## config.mk

```make
export PLATFORM = asap7
export DESIGN_NAME = uart_checker_engine
export DESIGN_NICKNAME = d
export VERILOG_FILES = /design/src/rtl/uart_checker_engine.sv
export SDC_FILE = /design/constraint.sdc
export NUM_CORES = 1
export LEC_CHECK = 0
export ABC_CLOCK_PERIOD_IN_PS = 520
export BUFFER_PORTS_ARGS = -buffer_cell BUFx4_ASAP7_75t_R
export CAP_MARGIN = 25
export CORE_MARGIN = 3
export CORE_UTILIZATION = 25
export CORNER = TC
export CTS_CLUSTER_SIZE = 20
export DETAILED_ROUTE_END_ITERATION = 12
export SKIP_CTS_REPAIR_TIMING = 1
export SYNTH_ARGS = -nofsm -noshare
export SYNTH_HDL_FRONTEND = slang
export SYNTH_SLANG_ARGS = --single-unit
```

## constraint.sdc

```tcl
# times in ps, capacitances in fF
create_clock -name clk -period 520 [get_ports clk]
set_clock_uncertainty 5 [all_clocks]
set_input_delay 26 -clock clk [delete_from_list [all_inputs] [get_ports clk]]
set_output_delay 26 -clock clk [all_outputs]
set_load 2 [all_outputs]
```

## src/rtl/uart_checker_engine.sv

```systemverilog
// Runtime-configurable UART transmit/receive engine with TX/RX FIFOs and sticky error flags.
// Optional feature: define UART_CHECKER_LOOPBACK_EN to add i_loopback (RX fed from o_tx).
module uart_checker_engine #(
    parameter int G_DATA_WIDTH        = 8,
    parameter int G_BUFFER_ADDR_WIDTH = 4,
    parameter int G_DIV_WIDTH         = 16,
    parameter int G_FIRST_BIT         = 0
) (
    input  logic                         clk,
    input  logic                         rst,
    input  logic [G_DIV_WIDTH-1:0]       i_baud_div,
    input  logic [1:0]                   i_parity_mode,
    input  logic                         i_stop_bits,
    input  logic                         i_polarity,
    input  logic [G_DATA_WIDTH-1:0]      i_tx_data,
    input  logic                         i_tx_wr,
    output logic                         o_tx_full,
    output logic                         o_tx_busy,
    output logic                         o_tx,
    input  logic                         i_rx,
    output logic [G_DATA_WIDTH-1:0]      o_rx_data,
    input  logic                         i_rx_rd,
    output logic                         o_rx_empty,
    output logic [G_BUFFER_ADDR_WIDTH:0] o_rx_level,
    output logic                         o_parity_err,
    output logic                         o_frame_err,
    output logic                         o_overflow,
`ifdef UART_CHECKER_LOOPBACK_EN
    input  logic                         i_loopback,
`endif
    input  logic                         i_clr_err
);

    localparam int DW    = G_DATA_WIDTH;
    localparam int AW    = G_BUFFER_ADDR_WIDTH;
    localparam int DIVW  = G_DIV_WIDTH;
    localparam int DEPTH = 2 ** AW;
    localparam int IDX_W = $clog2(DW + 1);

    typedef enum logic [2:0] {
        ST_IDLE,
        ST_START,
        ST_DATA,
        ST_PARITY,
        ST_STOP
    } state_t;

    function automatic logic [DIVW-1:0] clamp_div(input logic [DIVW-1:0] d);
        return (d < DIVW'(4)) ? DIVW'(4) : d;
    endfunction

    function automatic logic parity_on(input logic [1:0] mode);
        return (mode == 2'b01) || (mode == 2'b10);
    endfunction

    // Maps between user bit order and wire order (bit 0 is always the first bit on the line).
    function automatic logic [DW-1:0] wire_order(input logic [DW-1:0] d);
        logic [DW-1:0] r;
        for (int i = 0; i < DW; i++) begin
            r[i] = (G_FIRST_BIT != 0) ? d[DW-1-i] : d[i];
        end
        return r;
    endfunction

    // ---------------------------------------------------------------- TX FIFO
    logic [DW-1:0] tx_mem [DEPTH];
    logic [AW:0]   tx_wr_ptr_q, tx_rd_ptr_q;
    logic [AW:0]   tx_level;
    logic          tx_full, tx_empty, tx_push, tx_pop;
    logic [DW-1:0] tx_head;

    assign tx_level = tx_wr_ptr_q - tx_rd_ptr_q;
    assign tx_full  = (tx_level == (AW+1)'(DEPTH));
    assign tx_empty = (tx_wr_ptr_q == tx_rd_ptr_q);
    assign tx_push  = i_tx_wr && !tx_full;
    assign tx_head  = tx_mem[tx_rd_ptr_q[AW-1:0]];

    always_ff @(posedge clk) begin
        if (rst) begin
            tx_wr_ptr_q <= '0;
            tx_rd_ptr_q <= '0;
        end else begin
            // NOTE: sequential state uses non-blocking assignments so every flop samples pre-edge values.
            if (tx_push) tx_wr_ptr_q <= tx_wr_ptr_q + 1'b1;
            if (tx_pop)  tx_rd_ptr_q <= tx_rd_ptr_q + 1'b1;
        end
    end

    // NOTE: FIFO storage is not reset; the pointers alone define which entries are valid.
    always_ff @(posedge clk) begin
        if (tx_push) tx_mem[tx_wr_ptr_q[AW-1:0]] <= i_tx_data;
    end

    // ---------------------------------------------------------------- TX FSM
    state_t           tx_state_q, tx_state_d;
    logic [DIVW-1:0]  tx_cnt_q, tx_cnt_d, tx_div_q, tx_div_d;
    logic [IDX_W-1:0] tx_idx_q, tx_idx_d;
    logic [DW-1:0]    tx_shift_q, tx_shift_d;
    logic [1:0]       tx_mode_q, tx_mode_d;
    logic             tx_two_stop_q, tx_two_stop_d;
    logic             tx_pol_q, tx_pol_d;
    logic             tx_par_q, tx_par_d;
    logic             tx_bit_q, tx_bit_d;
    logic             tx_line_q, tx_line_d;
    logic             tx_busy_q;
    logic             tx_bit_end, tx_load;

    assign tx_bit_end = (tx_cnt_q == tx_div_q - DIVW'(1));

    always_comb begin
        // NOTE: every always_comb output gets a default first so no path can infer a latch.
        tx_state_d    = tx_state_q;
        tx_cnt_d      = tx_cnt_q + DIVW'(1);
        tx_div_d      = tx_div_q;
        tx_idx_d      = tx_idx_q;
        tx_shift_d    = tx_shift_q;
        tx_mode_d     = tx_mode_q;
        tx_two_stop_d = tx_two_stop_q;
        tx_pol_d      = tx_pol_q;
        tx_par_d      = tx_par_q;
        tx_bit_d      = tx_bit_q;
        tx_pop        = 1'b0;
        tx_load       = 1'b0;

        unique case (tx_state_q)
            ST_IDLE: tx_load = 1'b1;
            ST_START: begin
                if (tx_bit_end) begin
                    tx_cnt_d   = '0;
                    tx_idx_d   = '0;
                    tx_state_d = ST_DATA;
                    tx_bit_d   = tx_shift_q[0];
                end
            end
            ST_DATA: begin
                if (tx_bit_end) begin
                    tx_cnt_d = '0;
                    if (tx_idx_q == IDX_W'(DW - 1)) begin
                        tx_idx_d = '0;
                        if (parity_on(tx_mode_q)) begin
                            tx_state_d = ST_PARITY;
                            tx_bit_d   = tx_par_q;
                        end else begin
                            tx_state_d = ST_STOP;
                            tx_bit_d   = 1'b1;
                        end
                    end else begin
                        tx_idx_d   = tx_idx_q + 1'b1;
                        tx_shift_d = tx_shift_q >> 1;
                        tx_bit_d   = tx_shift_q[1];
                    end
                end
            end
            ST_PARITY: begin
                if (tx_bit_end) begin
                    tx_cnt_d   = '0;
                    tx_idx_d   = '0;
                    tx_state_d = ST_STOP;
                    tx_bit_d   = 1'b1;
                end
            end
            ST_STOP: begin
                if (tx_bit_end) begin
                    tx_cnt_d = '0;
                    if (tx_idx_q == {{(IDX_W-1){1'b0}}, tx_two_stop_q}) begin
                        tx_load = 1'b1;
                    end else begin
                        tx_idx_d = tx_idx_q + 1'b1;
                    end
                end
            end
            default: tx_state_d = ST_IDLE;
        endcase

        // Shared by IDLE and the last stop cycle so queued frames follow with no idle gap.
        if (tx_load) begin
            tx_cnt_d = '0;
            tx_idx_d = '0;
            if (!tx_empty) begin
                tx_pop        = 1'b1;
                tx_state_d    = ST_START;
                tx_shift_d    = wire_order(tx_head);
                tx_par_d      = (^tx_head) ^ (i_parity_mode == 2'b10);
                tx_div_d      = clamp_div(i_baud_div);
                tx_mode_d     = i_parity_mode;
                tx_two_stop_d = i_stop_bits;
                tx_pol_d      = i_polarity;
                tx_bit_d      = 1'b0;
            end else begin
                tx_state_d = ST_IDLE;
                tx_bit_d   = 1'b1;
            end
        end

        tx_line_d = (tx_state_d == ST_IDLE) ? i_polarity : (tx_bit_d ? tx_pol_d : ~tx_pol_d);
    end

    always_ff @(posedge clk) begin
        if (rst) begin
            tx_state_q    <= ST_IDLE;
            tx_cnt_q      <= '0;
            tx_div_q      <= DIVW'(4);
            tx_idx_q      <= '0;
            tx_shift_q    <= '0;
            tx_mode_q     <= 2'b00;
            tx_two_stop_q <= 1'b0;
            tx_pol_q      <= 1'b1;
            tx_par_q      <= 1'b0;
            tx_bit_q      <= 1'b1;
            tx_line_q     <= i_polarity;
            tx_busy_q     <= 1'b0;
        end else begin
            tx_state_q    <= tx_state_d;
            tx_cnt_q      <= tx_cnt_d;
            tx_div_q      <= tx_div_d;
            tx_idx_q      <= tx_idx_d;
            tx_shift_q    <= tx_shift_d;
            tx_mode_q     <= tx_mode_d;
            tx_two_stop_q <= tx_two_stop_d;
            tx_pol_q      <= tx_pol_d;
            tx_par_q      <= tx_par_d;
            tx_bit_q      <= tx_bit_d;
            tx_line_q     <= tx_line_d;
            tx_busy_q     <= (tx_state_q != ST_IDLE) || !tx_empty;
        end
    end

    assign o_tx      = tx_line_q;
    assign o_tx_full = tx_full;
    assign o_tx_busy = tx_busy_q;

    // ---------------------------------------------------------------- RX front end
    logic rx_src, rx_sync1_q, rx_sync2_q, rx_prev_q, rx_bit, rx_pol_sel;

`ifdef UART_CHECKER_LOOPBACK_EN
    assign rx_src = i_loopback ? tx_line_q : i_rx;
`else
    assign rx_src = i_rx;
`endif

    state_t rx_state_q, rx_state_d;
    logic   rx_pol_q, rx_pol_d;

    assign rx_pol_sel = (rx_state_q == ST_IDLE) ? i_polarity : rx_pol_q;
    assign rx_bit     = rx_pol_sel ? rx_sync2_q : ~rx_sync2_q;

    always_ff @(posedge clk) begin
        if (rst) begin
            rx_sync1_q <= i_polarity;
            rx_sync2_q <= i_polarity;
            rx_prev_q  <= 1'b1;
        end else begin
            rx_sync1_q <= rx_src;
            rx_sync2_q <= rx_sync1_q;
            rx_prev_q  <= rx_bit;
        end
    end

    // ---------------------------------------------------------------- RX FSM
    logic [DIVW-1:0]  rx_cnt_q, rx_cnt_d, rx_div_q, rx_div_d;
    logic [IDX_W-1:0] rx_idx_q, rx_idx_d;
    logic [DW-1:0]    rx_shift_q, rx_shift_d;
    logic [1:0]       rx_mode_q, rx_mode_d;
    logic             rx_par_q, rx_par_d;
    logic             rx_push, perr_set, ferr_set;
    logic             rx_bit_end, rx_half_end;

    assign rx_bit_end  = (rx_cnt_q == rx_div_q - DIVW'(1));
    assign rx_half_end = (rx_cnt_q == (rx_div_q >> 1) - DIVW'(1));

    always_comb begin
        rx_state_d = rx_state_q;
        rx_cnt_d   = rx_cnt_q + DIVW'(1);
        rx_div_d   = rx_div_q;
        rx_idx_d   = rx_idx_q;
        rx_shift_d = rx_shift_q;
        rx_mode_d  = rx_mode_q;
        rx_pol_d   = rx_pol_q;
        rx_par_d   = rx_par_q;
        rx_push    = 1'b0;
        perr_set   = 1'b0;
        ferr_set   = 1'b0;

        unique case (rx_state_q)
            ST_IDLE: begin
                rx_cnt_d = '0;
                if (rx_prev_q && !rx_bit) begin
                    rx_state_d = ST_START;
                    rx_div_d   = clamp_div(i_baud_div);
                    rx_mode_d  = i_parity_mode;
                    rx_pol_d   = i_polarity;
                end
            end
            ST_START: begin
                // Mid-start check filters glitches shorter than half a bit.
                if (rx_half_end) begin
                    rx_cnt_d   = '0;
                    rx_idx_d   = '0;
                    rx_par_d   = 1'b0;
                    rx_state_d = rx_bit ? ST_IDLE : ST_DATA;
                end
            end
            ST_DATA: begin
                if (rx_bit_end) begin
                    rx_cnt_d   = '0;
                    rx_shift_d = {rx_bit, rx_shift_q[DW-1:1]};
                    rx_par_d   = rx_par_q ^ rx_bit;
                    if (rx_idx_q == IDX_W'(DW - 1)) begin
                        rx_state_d = parity_on(rx_mode_q) ? ST_PARITY : ST_STOP;
                    end else begin
                        rx_idx_d = rx_idx_q + 1'b1;
                    end
                end
            end
            ST_PARITY: begin
                if (rx_bit_end) begin
                    rx_cnt_d   = '0;
                    perr_set   = (rx_par_q ^ rx_bit) != (rx_mode_q == 2'b10);
                    rx_state_d = ST_STOP;
                end
            end
            ST_STOP: begin
                if (rx_bit_end) begin
                    rx_cnt_d   = '0;
                    rx_push    = 1'b1;
                    ferr_set   = !rx_bit;
                    rx_state_d = ST_IDLE;
                end
            end
            default: rx_state_d = ST_IDLE;
        endcase
    end

    always_ff @(posedge clk) begin
        if (rst) begin
            rx_state_q <= ST_IDLE;
            rx_cnt_q   <= '0;
            rx_div_q   <= DIVW'(4);
            rx_idx_q   <= '0;
            rx_shift_q <= '0;
            rx_mode_q  <= 2'b00;
            rx_pol_q   <= 1'b1;
            rx_par_q   <= 1'b0;
        end else begin
            rx_state_q <= rx_state_d;
            rx_cnt_q   <= rx_cnt_d;
            rx_div_q   <= rx_div_d;
            rx_idx_q   <= rx_idx_d;
            rx_shift_q <= rx_shift_d;
            rx_mode_q  <= rx_mode_d;
            rx_pol_q   <= rx_pol_d;
            rx_par_q   <= rx_par_d;
        end
    end

    // ---------------------------------------------------------------- RX FIFO
    logic [DW-1:0] rx_mem [DEPTH];
    logic [AW:0]   rx_wr_ptr_q, rx_rd_ptr_q;
    logic [AW:0]   rx_level;
    logic          rx_full, rx_empty, rx_pop, rx_wr, ovf_set;

    assign rx_level = rx_wr_ptr_q - rx_rd_ptr_q;
    assign rx_full  = (rx_level == (AW+1)'(DEPTH));
    assign rx_empty = (rx_wr_ptr_q == rx_rd_ptr_q);
    assign rx_pop   = i_rx_rd && !rx_empty;
    // A pop in the same cycle frees the slot, so a push at full is accepted then.
    assign rx_wr    = rx_push && (!rx_full || rx_pop);
    assign ovf_set  = rx_push && rx_full && !rx_pop;

    always_ff @(posedge clk) begin
        if (rst) begin
            rx_wr_ptr_q <= '0;
            rx_rd_ptr_q <= '0;
        end else begin
            if (rx_wr)  rx_wr_ptr_q <= rx_wr_ptr_q + 1'b1;
            if (rx_pop) rx_rd_ptr_q <= rx_rd_ptr_q + 1'b1;
        end
    end

    always_ff @(posedge clk) begin
        if (rx_wr) rx_mem[rx_wr_ptr_q[AW-1:0]] <= wire_order(rx_shift_q);
    end

    assign o_rx_data  = rx_empty ? '0 : rx_mem[rx_rd_ptr_q[AW-1:0]];
    assign o_rx_empty = rx_empty;
    assign o_rx_level = rx_level;

    // ---------------------------------------------------------------- sticky errors
    logic perr_q, ferr_q, ovf_q;

    always_ff @(posedge clk) begin
        if (rst) begin
            perr_q <= 1'b0;
            ferr_q <= 1'b0;
            ovf_q  <= 1'b0;
        end else begin
            perr_q <= perr_set || (perr_q && !i_clr_err);
            ferr_q <= ferr_set || (ferr_q && !i_clr_err);
            ovf_q  <= ovf_set  || (ovf_q  && !i_clr_err);
        end
    end

    assign o_parity_err = perr_q;
    assign o_frame_err  = ferr_q;
    assign o_overflow   = ovf_q;

endmodule

```

### After elaboration in Yosys (flattened, before gate mapping)

Memory sizes are Yosys's and may differ from the RTL's. A register that Yosys moved wholly into a read port is not among the register bits.
Index checks and enable logic that the tools add are counted.

| cells by class | value |
|---|---|
| $add $sub $neg | 13 |
| magnitude comparators | 1 |
| equal/unequal tests | 35 |
| muxes and demuxes | 78 |
| bitwise gates (word level) | 5 |
| reduce and logical (&&, ||, !) cells | 42 |

Operators with widths:

| kind | count |
|---|---|
| $mux 16 | 5 |
| $eq 16x16->1 | 3 |
| $mux 4 | 12 |
| $mux 8 | 6 |
| $pmux 16 s3 | 1 |
| $mux 3 | 13 |
| $mux 1 | 33 |
| $add 16x1->16 const B | 2 |
| $sub 16x1->16 const B | 2 |
| $add 5x1->5 const B | 4 |
| $ne 2x2->1 const B | 9 |
| $lt 16x3->1 const B | 1 |
| $sub 15x1->16 const B | 1 |
| $pmux 3 s5 | 1 |
| $eq 3x2->1 const B | 4 |
| $pmux 3 s4 | 1 |
| $pmux 4 s3 | 1 |
| $eq 5x5->1 | 2 |
| $eq 5x5->1 const B | 2 |
| $sub 5x5->5 | 2 |
| $logic_and 1x1->1 | 9 |
| $logic_not 3->1 | 3 |
| $add 4x1->4 const B | 2 |
| $eq 4x3->1 const B | 2 |
| other kinds (26) | 53 |

| word-level totals | value |
|---|---|
| flip-flop bits (word level) | 132 |
| memory bits (writable) | 256 |
| bits of input ports | 34 |
| output and inout port bits | 20 |
| logic and storage cells | 206 |
| memories kept | 2 |

Memory list:

| name | depth | bits a word | rd ports | clocked after Yosys merged registers in | write ports | line | text |
|---|---|---|---|---|---|---|---|
| rx_mem | 16 | 8 | 1 | 1 | 1 | 357 | `logic [DW-1:0] rx_mem [DEPTH];` |
| tx_mem | 16 | 8 | 1 | 1 | 1 | 66 | `logic [DW-1:0] tx_mem [DEPTH];` |

### Longest topological paths before layout

Gate-level depths: netlist (run 1).

| depth | value |
|---|---|
| depth in word-level cells | 10 |
| mapped depth | 15 |
| mapped depth without buffers | 12 |

### Least setup slack after synthesis (run 1)

Ideal clock, no wire load.

| timing path | value |
|---|---|
| kind | register to register |
| start point | register rx_div_q[4] |
| end point | memory rx_mem[13][6] in the netlist's numbering |
| library setup time | 19.2 ps |
| data arrival time | 477.6 ps |
| required time | 495.8 ps |
| path slack | 18.2 ps |
| cell stages (with the launch flop) | 15 |
| path buffers | 5 |
| path through | DFFHQNx1 -> BUFx6f -> AND5x1 -> AND4x1 -> BUFx2 -> XNOR2x2 -> AO221x1 -> OR4x1 -> OR4x1 -> BUFx6f -> OR3x1 -> BUFx6f -> BUFx6f -> NAND2x1 -> OA21x2 |

| on the way | value |
|---|---|
| word-level cells in the longest chain between the ends | 7 |

RTL lines:

| what | line | text |
|---|---|---|
| start: declaration | 260 | `logic [DIVW-1:0] rx_cnt_q, rx_cnt_d, rx_div_q, rx_div_d;` |
| start signal: assignment | 347 | `rx_div_q <= rx_div_d;` |
| $sub 16x1->16 | 268 | `assign rx_bit_end = (rx_cnt_q == rx_div_q - DIVW'(1));` |
| $eq 16x16->1 | 268 |  |
| $mux 1 | 323 | `if (rx_bit_end) begin` |
| $mux 1 | 284 | `unique case (rx_state_q)` |
| $logic_and 1x1->1 | 367 | `assign rx_wr = rx_push && (!rx_full \|\| rx_pop);` |
| $mux 1 | 381 | `if (rx_wr) rx_mem[rx_wr_ptr_q[AW-1:0]] <= wire_order(rx_shift_q);` |
| $mux 1 (not written as such) | 381 |  |
| end: declaration | 357 |  |

No other way between the ends.

### Worst setup path in the final report (run 1)

| timing path | value |
|---|---|
| start point | register rx_div_q[5] |
| end point | memory rx_mem[1][6] in the netlist's numbering |

The elaborated chain is that of the path after synthesis.

==> impl_metrics.json, run 1 <==
{
  "power_mw": 2.99,
  "slew_headroom_pct": 42.0,
  "clk_latency_ps": 98,
  "status": "finished clean",
  "final_cell_mix": "DFFHQNx1, NAND2x1, INVx1",
  "vias_per_cell": 7.36,
  "core_um2": 1210,
  "grtUsageTotal_pct": 4.47,
  "cts_tree": "done",
  "antenna_left": 0,
  "slowest_stage": "DFFHQNx1",
  "clockRootBuffer": "BUFx8",
  "busiest_layer": "M2",
  "netlist_area_um2": 305,
  "m3_usage_pct": 8.80,
  "rsz0062_at_grt": "no",
  "worst-r2r-setup-slack_ps": 32,
  "synthArstFlopShare_pct": 0,
  "hold_start": "i_rx_rd",
  "clock.fmax_ghz": 2.05,
  "use_m2_pct": 11.3,
  "route.vias.total": 20600,
  "synth.distinct_cells": 38,
  "r2r-start": "rx_div_q[5]$_SDFFE_PP0P_",
  "period_share_pct": 93.9,
  "pwr-share-clk_pct": 23.3,
  "portBuffers": 53,
  "period_minus_slack_ps": 488,
  "path_cells": "AND5x1 > BUFx3 > AND5x1 > XOR2x2 > AO221x1 > OR4x1 > OR4x1 > BUFx6f > OR3x1 > BUFx6f > NAND2x1 > OA21x2",
  "syn_avg_cell_area_um2": 0.128,
  "yosysSeqAreaShare_pct": 37.8,
  "cts_made_buffers": 24,
  "rr_endpoint": "rx_mem[1][6]$_DFFE_PP_",
  "grt_pass1_vias": 17300,
  "die_width_um": 40.9,
  "leakage_nw": 326,
  "syn_nets": 2417,
  "drive_gt1_share_pct": 35.5,
  "initial_utilization_pct": 25.3,
  "synth-seq-cells": 396,
  "routed_wl_um": 6780,
  "hold_viol": 0,
  "grt_max_degree": 56,
  "postSynthCellCount": 2381,
  "row_count": 128,
  "mostFrequentLayoutCell": "DFFHQNx1",
  "drt_pass1_iterations": 4,
  "ys_warn_count": 1,
  "grt_pass1_wl_um": 9760,
  "p_sw_mw": 0.955,
  "cts.clk_slew.worst_paths_ps": 16,
  "gp_congestion": 0.568,
  "crit_arrival_ps": 568,
  "fin_tns_setup_ps": 0,
  "worst_slew_pin_slew_ps": 186,
  "reg2reg_depth": 12,
  "maxCapViolations": 0,
  "drc": 0,
  "m4_usage_pct": 0.787,
  "dpl.hpwl_um": 4540,
  "peakVddDrop_mv": 3.48,
  "p_comb_share_pct": 37.5,
  "slowest_delay_ps": 54,
  "intPower_mw": 2.04,
  "fin_area_um2": 330,
  "worstSetupPathType": "reg -> reg",
  "wire_per_inst_um": 2.42,
  "drt_iter0_drc": 496,
  "worst_hold_path_type": "in -> reg",
  "cts_sinks": 396,
  "area_growth_pct": 8.04,
  "power_density_nw_per_um2": 9080,
  "diodes": 0,
  "htreeDepth": 1,
  "cts_buffer_depth": 3,
  "start_kind": "flip-flop",
  "synth_ff_type": "DFFHQNx1",
  "pwr-share-seq_pct": 39.2,
  "required_ps": 599,
  "drv_slew": 0,
  "worstPathMaxFanout": 16,
  "place_area_um2": 312,
  "dieArea_um2": 1680,
  "setup_viol": 0,
  "critPathCaptureType": "flip-flop",
  "ioPinCount": 54,
  "nets": 2494,
  "p_sw_share_pct": 31.9,
  "min_path_cells": 5,
  "die_h_um": 40.9,
  "grt-ovfl-total": 0
}
-- cells by family after synthesis --
kind of cell    Yosys count  synth area share [%]
simple gates            902                  27.0
compound gates          593                  22.0
flops                   396                  37.8
buf+inv                 384                  7.64
xor+xnor                103                  5.41
fa+ha+maj                 3                 0.177
-- final cells by class --
class | count | area [um2]
Fill cell | 5113 | 876
Multi-Input combinational cell | 1601 | 166
Sequential cell | 396 | 116
Timing Repair Buffer | 224 | 19.7
Clock buffer | 42 | 9.36
Tap cell | 321 | 9.36
Inverter | 211 | 9.24
Clock inverter | 2 | 0.146
-- power by group through the flow --
stage	clock, mW	sequential [mW]	combinational (mW)
after global routing	0.731	1.18	1.18
after CTS	0.703	1.18	1.10
after detailed placement	0	1.20	1.09
final	0.697	1.17	1.12
after floorplan	0	1.18	1.00
after global placement	0	1.21	1.09
-- registers in the layout, summed over array words and instances (netlist names), 2 cells and up, named ones only --
register     cells
rx_div_q        16
rx_state_q       3
tx_mode_q        2
rx_rd_ptr_q      5
rx_idx_q         4
rx_cnt_q        16
rx_mode_q        2
tx_shift_q       8
rx_mem         128
tx_cnt_q        16
rx_wr_ptr_q      5
tx_idx_q         4
tx_mem         128
tx_rd_ptr_q      5
tx_state_q       3
tx_div_q        16
tx_wr_ptr_q      5
rx_shift_q       8
-- stage by stage --
stage / worst slack [ps] / utilization [%] / hold slack [ps] / instances
final: 31.5 / 27.4 / 5.41 / 2797
after floorplan: 18.2 / - / 28.4 / 2381
after global placement: 36.6 / 25.9 / 49.8 / 2642
after detailed placement: 32.0 / 25.9 / 50.2 / 2642
after global routing: 15.1 / 27.4 / 1.16 / 2797
after CTS: 28.1 / 26.7 / -46.9 / 2686
-- worst max-delay path, delay by kind of cell, from the launching register on --
| kind | cells | cell delay [ps] |
|---|---|---|
| and+or+nand+nor | 6 | 239 |
| buffers and inverters | 3 | 79 |
| AOI/OAI and AO/OA | 2 | 59 |
| DFF | 1 | 54 |
| xor gates and xnor gates | 1 | 31 |
-- worst max-delay path by stage --
| stage | from | end |
|---|---|---|
| finish | rx_div_q[5]$_SDFFE_PP0P_ | rx_mem[1][6]$_DFFE_PP_ |
| global route | flip-flop | o_rx_data[5] |
| CTS | flip-flop | o_rx_data[0] |
| detailed placement | rx_div_q[5]$_SDFFE_PP0P_ | rx_mem[9][1]$_DFFE_PP_ |
| global placement | rx_div_q[5]$_SDFFE_PP0P_ | rx_mem[1][6]$_DFFE_PP_ |
| floorplan | rx_div_q[4]$_SDFFE_PP0P_ | rx_mem[13][6]$_DFFE_PP_ |
-- Yosys cell counts, types with 4 or more instances --
master    instances  area share (%)
INVx1           211             3.0
AO21x1           82             2.3
AND2x2           81             2.3
OA211x2         182             7.0
OAI21x1          23            0.88
NOR3x1            6            0.32
DFFHQNx1        396              38
OR2x2            28            0.80
AND4x1           40             1.3
BUFx2           149             3.6
OR4x1            13            0.43
BUFx6f           19            0.91
AO211x2          11            0.84
AO22x1            4            0.17
XNOR2x2          57             3.0
NOR2x1           39             1.1
NAND2x1         383              11
AO31x2            4            0.31
OR5x1            10            0.38
NAND3x1          20             1.1
OAI22x1           6            0.29
OA21x2          189             6.3
AND5x1           11            0.42
AND3x1          165             4.7
AOI21x1          70             2.7
XOR2x2           46             2.4
AOI211x1          8            0.46
BUFx3             4            0.11
AO221x1           5            0.24
OR3x1           105             3.0
-- per-layer routing --
metal,vias up,wire (um)
M1,8223,-
M2,11500,2970
M3,807,3230
M4,100,407
M5,2,169
M6,0,0
M7,-,0
Power figures use the tool's default switching activity.
==> run 2: changes to the inputs <==
--- a/config.mk
+++ b/config.mk
@@ -13,6 +13,7 @@
 export CORNER = TC
 export CTS_CLUSTER_SIZE = 20
 export DETAILED_ROUTE_END_ITERATION = 12
+export MAX_ROUTING_LAYER = M5
 export SKIP_CTS_REPAIR_TIMING = 1
 export SYNTH_ARGS = -nofsm -noshare
 export SYNTH_HDL_FRONTEND = slang
==> impl_metrics.json, run 2 (synthesis gave the netlist of run 1 again) <==
{
  "status": "finished clean",
  "cts_tree": "done",
  "critPathTopFamily": "simple AND/OR/NAND/NOR gates",
  "slowest_stage": "DFFHQNx1",
  "grt_max_degree": 64,
  "grt-ovfl-total": 0,
  "worstSetupPathType": "reg -> reg",
  "timing.hold.ws_ps": 7.45,
  "drive_gt1_share_pct": 35.3,
  "rsz0062_at_grt": "no",
  "crit_arrival_ps": 569,
  "peakVddDrop_mv": 3.65,
  "fin_tns_setup_ps": 0,
  "route.m4.wl_um": 399,
  "route.vias.total": 20500,
  "mostFrequentLayoutCell": "DFFHQNx1",
  "drt_iter0_drc": 448,
  "power_density_nw_per_um2": 9090,
  "slew_headroom_pct": 37.0,
  "drt_pass1_iterations": 4,
  "core_um2": 1210,
  "nets": 2493,
  "worst_hold_path_type": "in -> reg",
  "dieArea_um2": 1680,
  "pwr-share-clk_pct": 23.0,
  "final_cell_mix": "DFFHQNx1, NAND2x1, INVx1",
  "p_sw_mw": 0.952,
  "vias_per_cell": 7.34,
  "routed_wl_um": 6770,
  "hold_viol": 0,
  "drc": 0,
  "grt_pass1_vias": 17200,
  "n_fill_cell": 5147,
  "worstPathMaxFanout": 16,
  "path_cells": "AND5x1 > BUFx3 > AND5x1 > XOR2x2 > AO221x1 > OR4x1 > OR4x1 > BUFx6f > OR3x1 > BUFx6f > NAND2x1 > OA21x2",
  "period_minus_slack_ps": 492,
  "htreeDepth": 1,
  "row_count": 128,
  "cts_made_buffers": 24,
  "m3_length_um": 3210,
  "diodes": 0,
  "power_mw": 3.00,
  "leakage_nw": 326,
  "maxCapViolations": 0,
  "use_m2_pct": 11.3,
  "initial_utilization_pct": 25.3,
  "cts_sinks": 396,
  "period_share_pct": 94.5,
  "p_comb_share_pct": 37.8,
  "antenna_left": 0,
  "portBuffers": 53,
  "gp_congestion": 0.612,
  "critPathCaptureType": "flip-flop",
  "m4_usage_pct": 0.741,
  "drv_slew": 0,
  "required_ps": 598,
  "ioPinCount": 54,
  "cp_num_buf_inv": 3,
  "area_growth_pct": 7.97,
  "pwr-share-seq_pct": 39.2,
  "dpl.hpwl_um": 4550,
  "clock.fmax_ghz": 2.03,
  "die_width_um": 40.9,
  "start_kind": "flip-flop",
  "wirelength_m2_um": 2990,
  "die_h_um": 40.9,
  "slowest_delay_ps": 54,
  "wire_per_inst_um": 2.42,
  "m3_usage_pct": 8.83,
  "clockRootBuffer": "BUFx8",
  "intPower_mw": 2.04,
  "cts_buffer_depth": 3,
  "worst_slew_pin_slew_ps": 202,
  "busiest_layer": "M2",
  "clk_latency_ps": 97,
  "grtUsageTotal_pct": 5.82,
  "p_sw_share_pct": 31.8,
  "grt_pass1_wl_um": 9780,
  "setup_viol": 0,
  "cts.clk_slew.worst_paths_ps": 16
}
-- run 2: cell types whose count changed in the layout (fill, tap and decap cells not counted) --
cell and delta:
BUFx10 +1, BUFx2 -9, BUFx3 +3, BUFx4f +1, BUFx6f -1
-- run 2: area by class of cell --
class / instances / area [um2] / area share [%]
clock buffers: 38 / 9.24 / 2.80
clock inverters: 2 / 0.146 / 0.0442
inverters: 211 / 9.24 / 2.80
multi-input cells: 1601 / 166 / 50.5
flip-flops and latches: 396 / 116 / 35.1
well taps: 321 / 9.36 / 2.84
repair buffers: 223 / 19.6 / 5.94
-- run 2: worst paths after layout --
kind / from / to / slack (ps) / depth (start not counted)
worst max-delay path: rx_div_q[5]$_SDFFE_PP0P_ / rx_mem[1][4]$_DFFE_PP_ / 28 / 12
worst min-delay path: i_rx_rd / flip-flop / 7 / 5
worst max register to register: rx_div_q[5]$_SDFFE_PP0P_ / rx_mem[1][4]$_DFFE_PP_ / 28 / 12
worst min register to register: rx_mem[4][0]$_DFFE_PP_ / rx_mem[4][0]$_DFFE_PP_ / 50 / 1
-- run 2: power groups by stage --
stage | registers (mW) | clock network [mW] | logic, mW
floorplan | 1.18 | 0 | 1.00
global placement | 1.21 | 0 | 1.10
detailed placement | 1.20 | 0 | 1.10
CTS | 1.18 | 0.701 | 1.10
global route | 1.18 | 0.726 | 1.19
finish | 1.17 | 0.689 | 1.13
-- run 2: layer usage --
layer	vias to the layer above	share of wire, %
M7	-	0
M6	0	0
M5	0	2.5
M4	103	5.9
M3	776	47
M2	11400	44
M1	8218	-
-- run 2: through the flow --
step	util, %	setup WS, ps	std cells	instance area, um2
2_1_floorplan	-	18.2	2381	305
3_3_place_gp	25.9	34.3	2644	312
3_5_place_dp	25.9	31.4	2644	312
4_1_cts	26.7	30.2	2684	322
5_1_grt	27.3	11.9	2792	330
6_report	27.3	28.5	2792	330
-- run 2: worst register-to-register path, stage by stage, from the launching register on --
cell      delay (ps)
DFFHQNx1          54
AND5x1            52
BUFx3             28
AND5x1            43
XOR2x2            31
AO221x1           36
OR4x1             50
OR4x1             46
BUFx6f            25
OR3x1             41
BUFx6f            27
NAND2x1           16
OA21x2            23
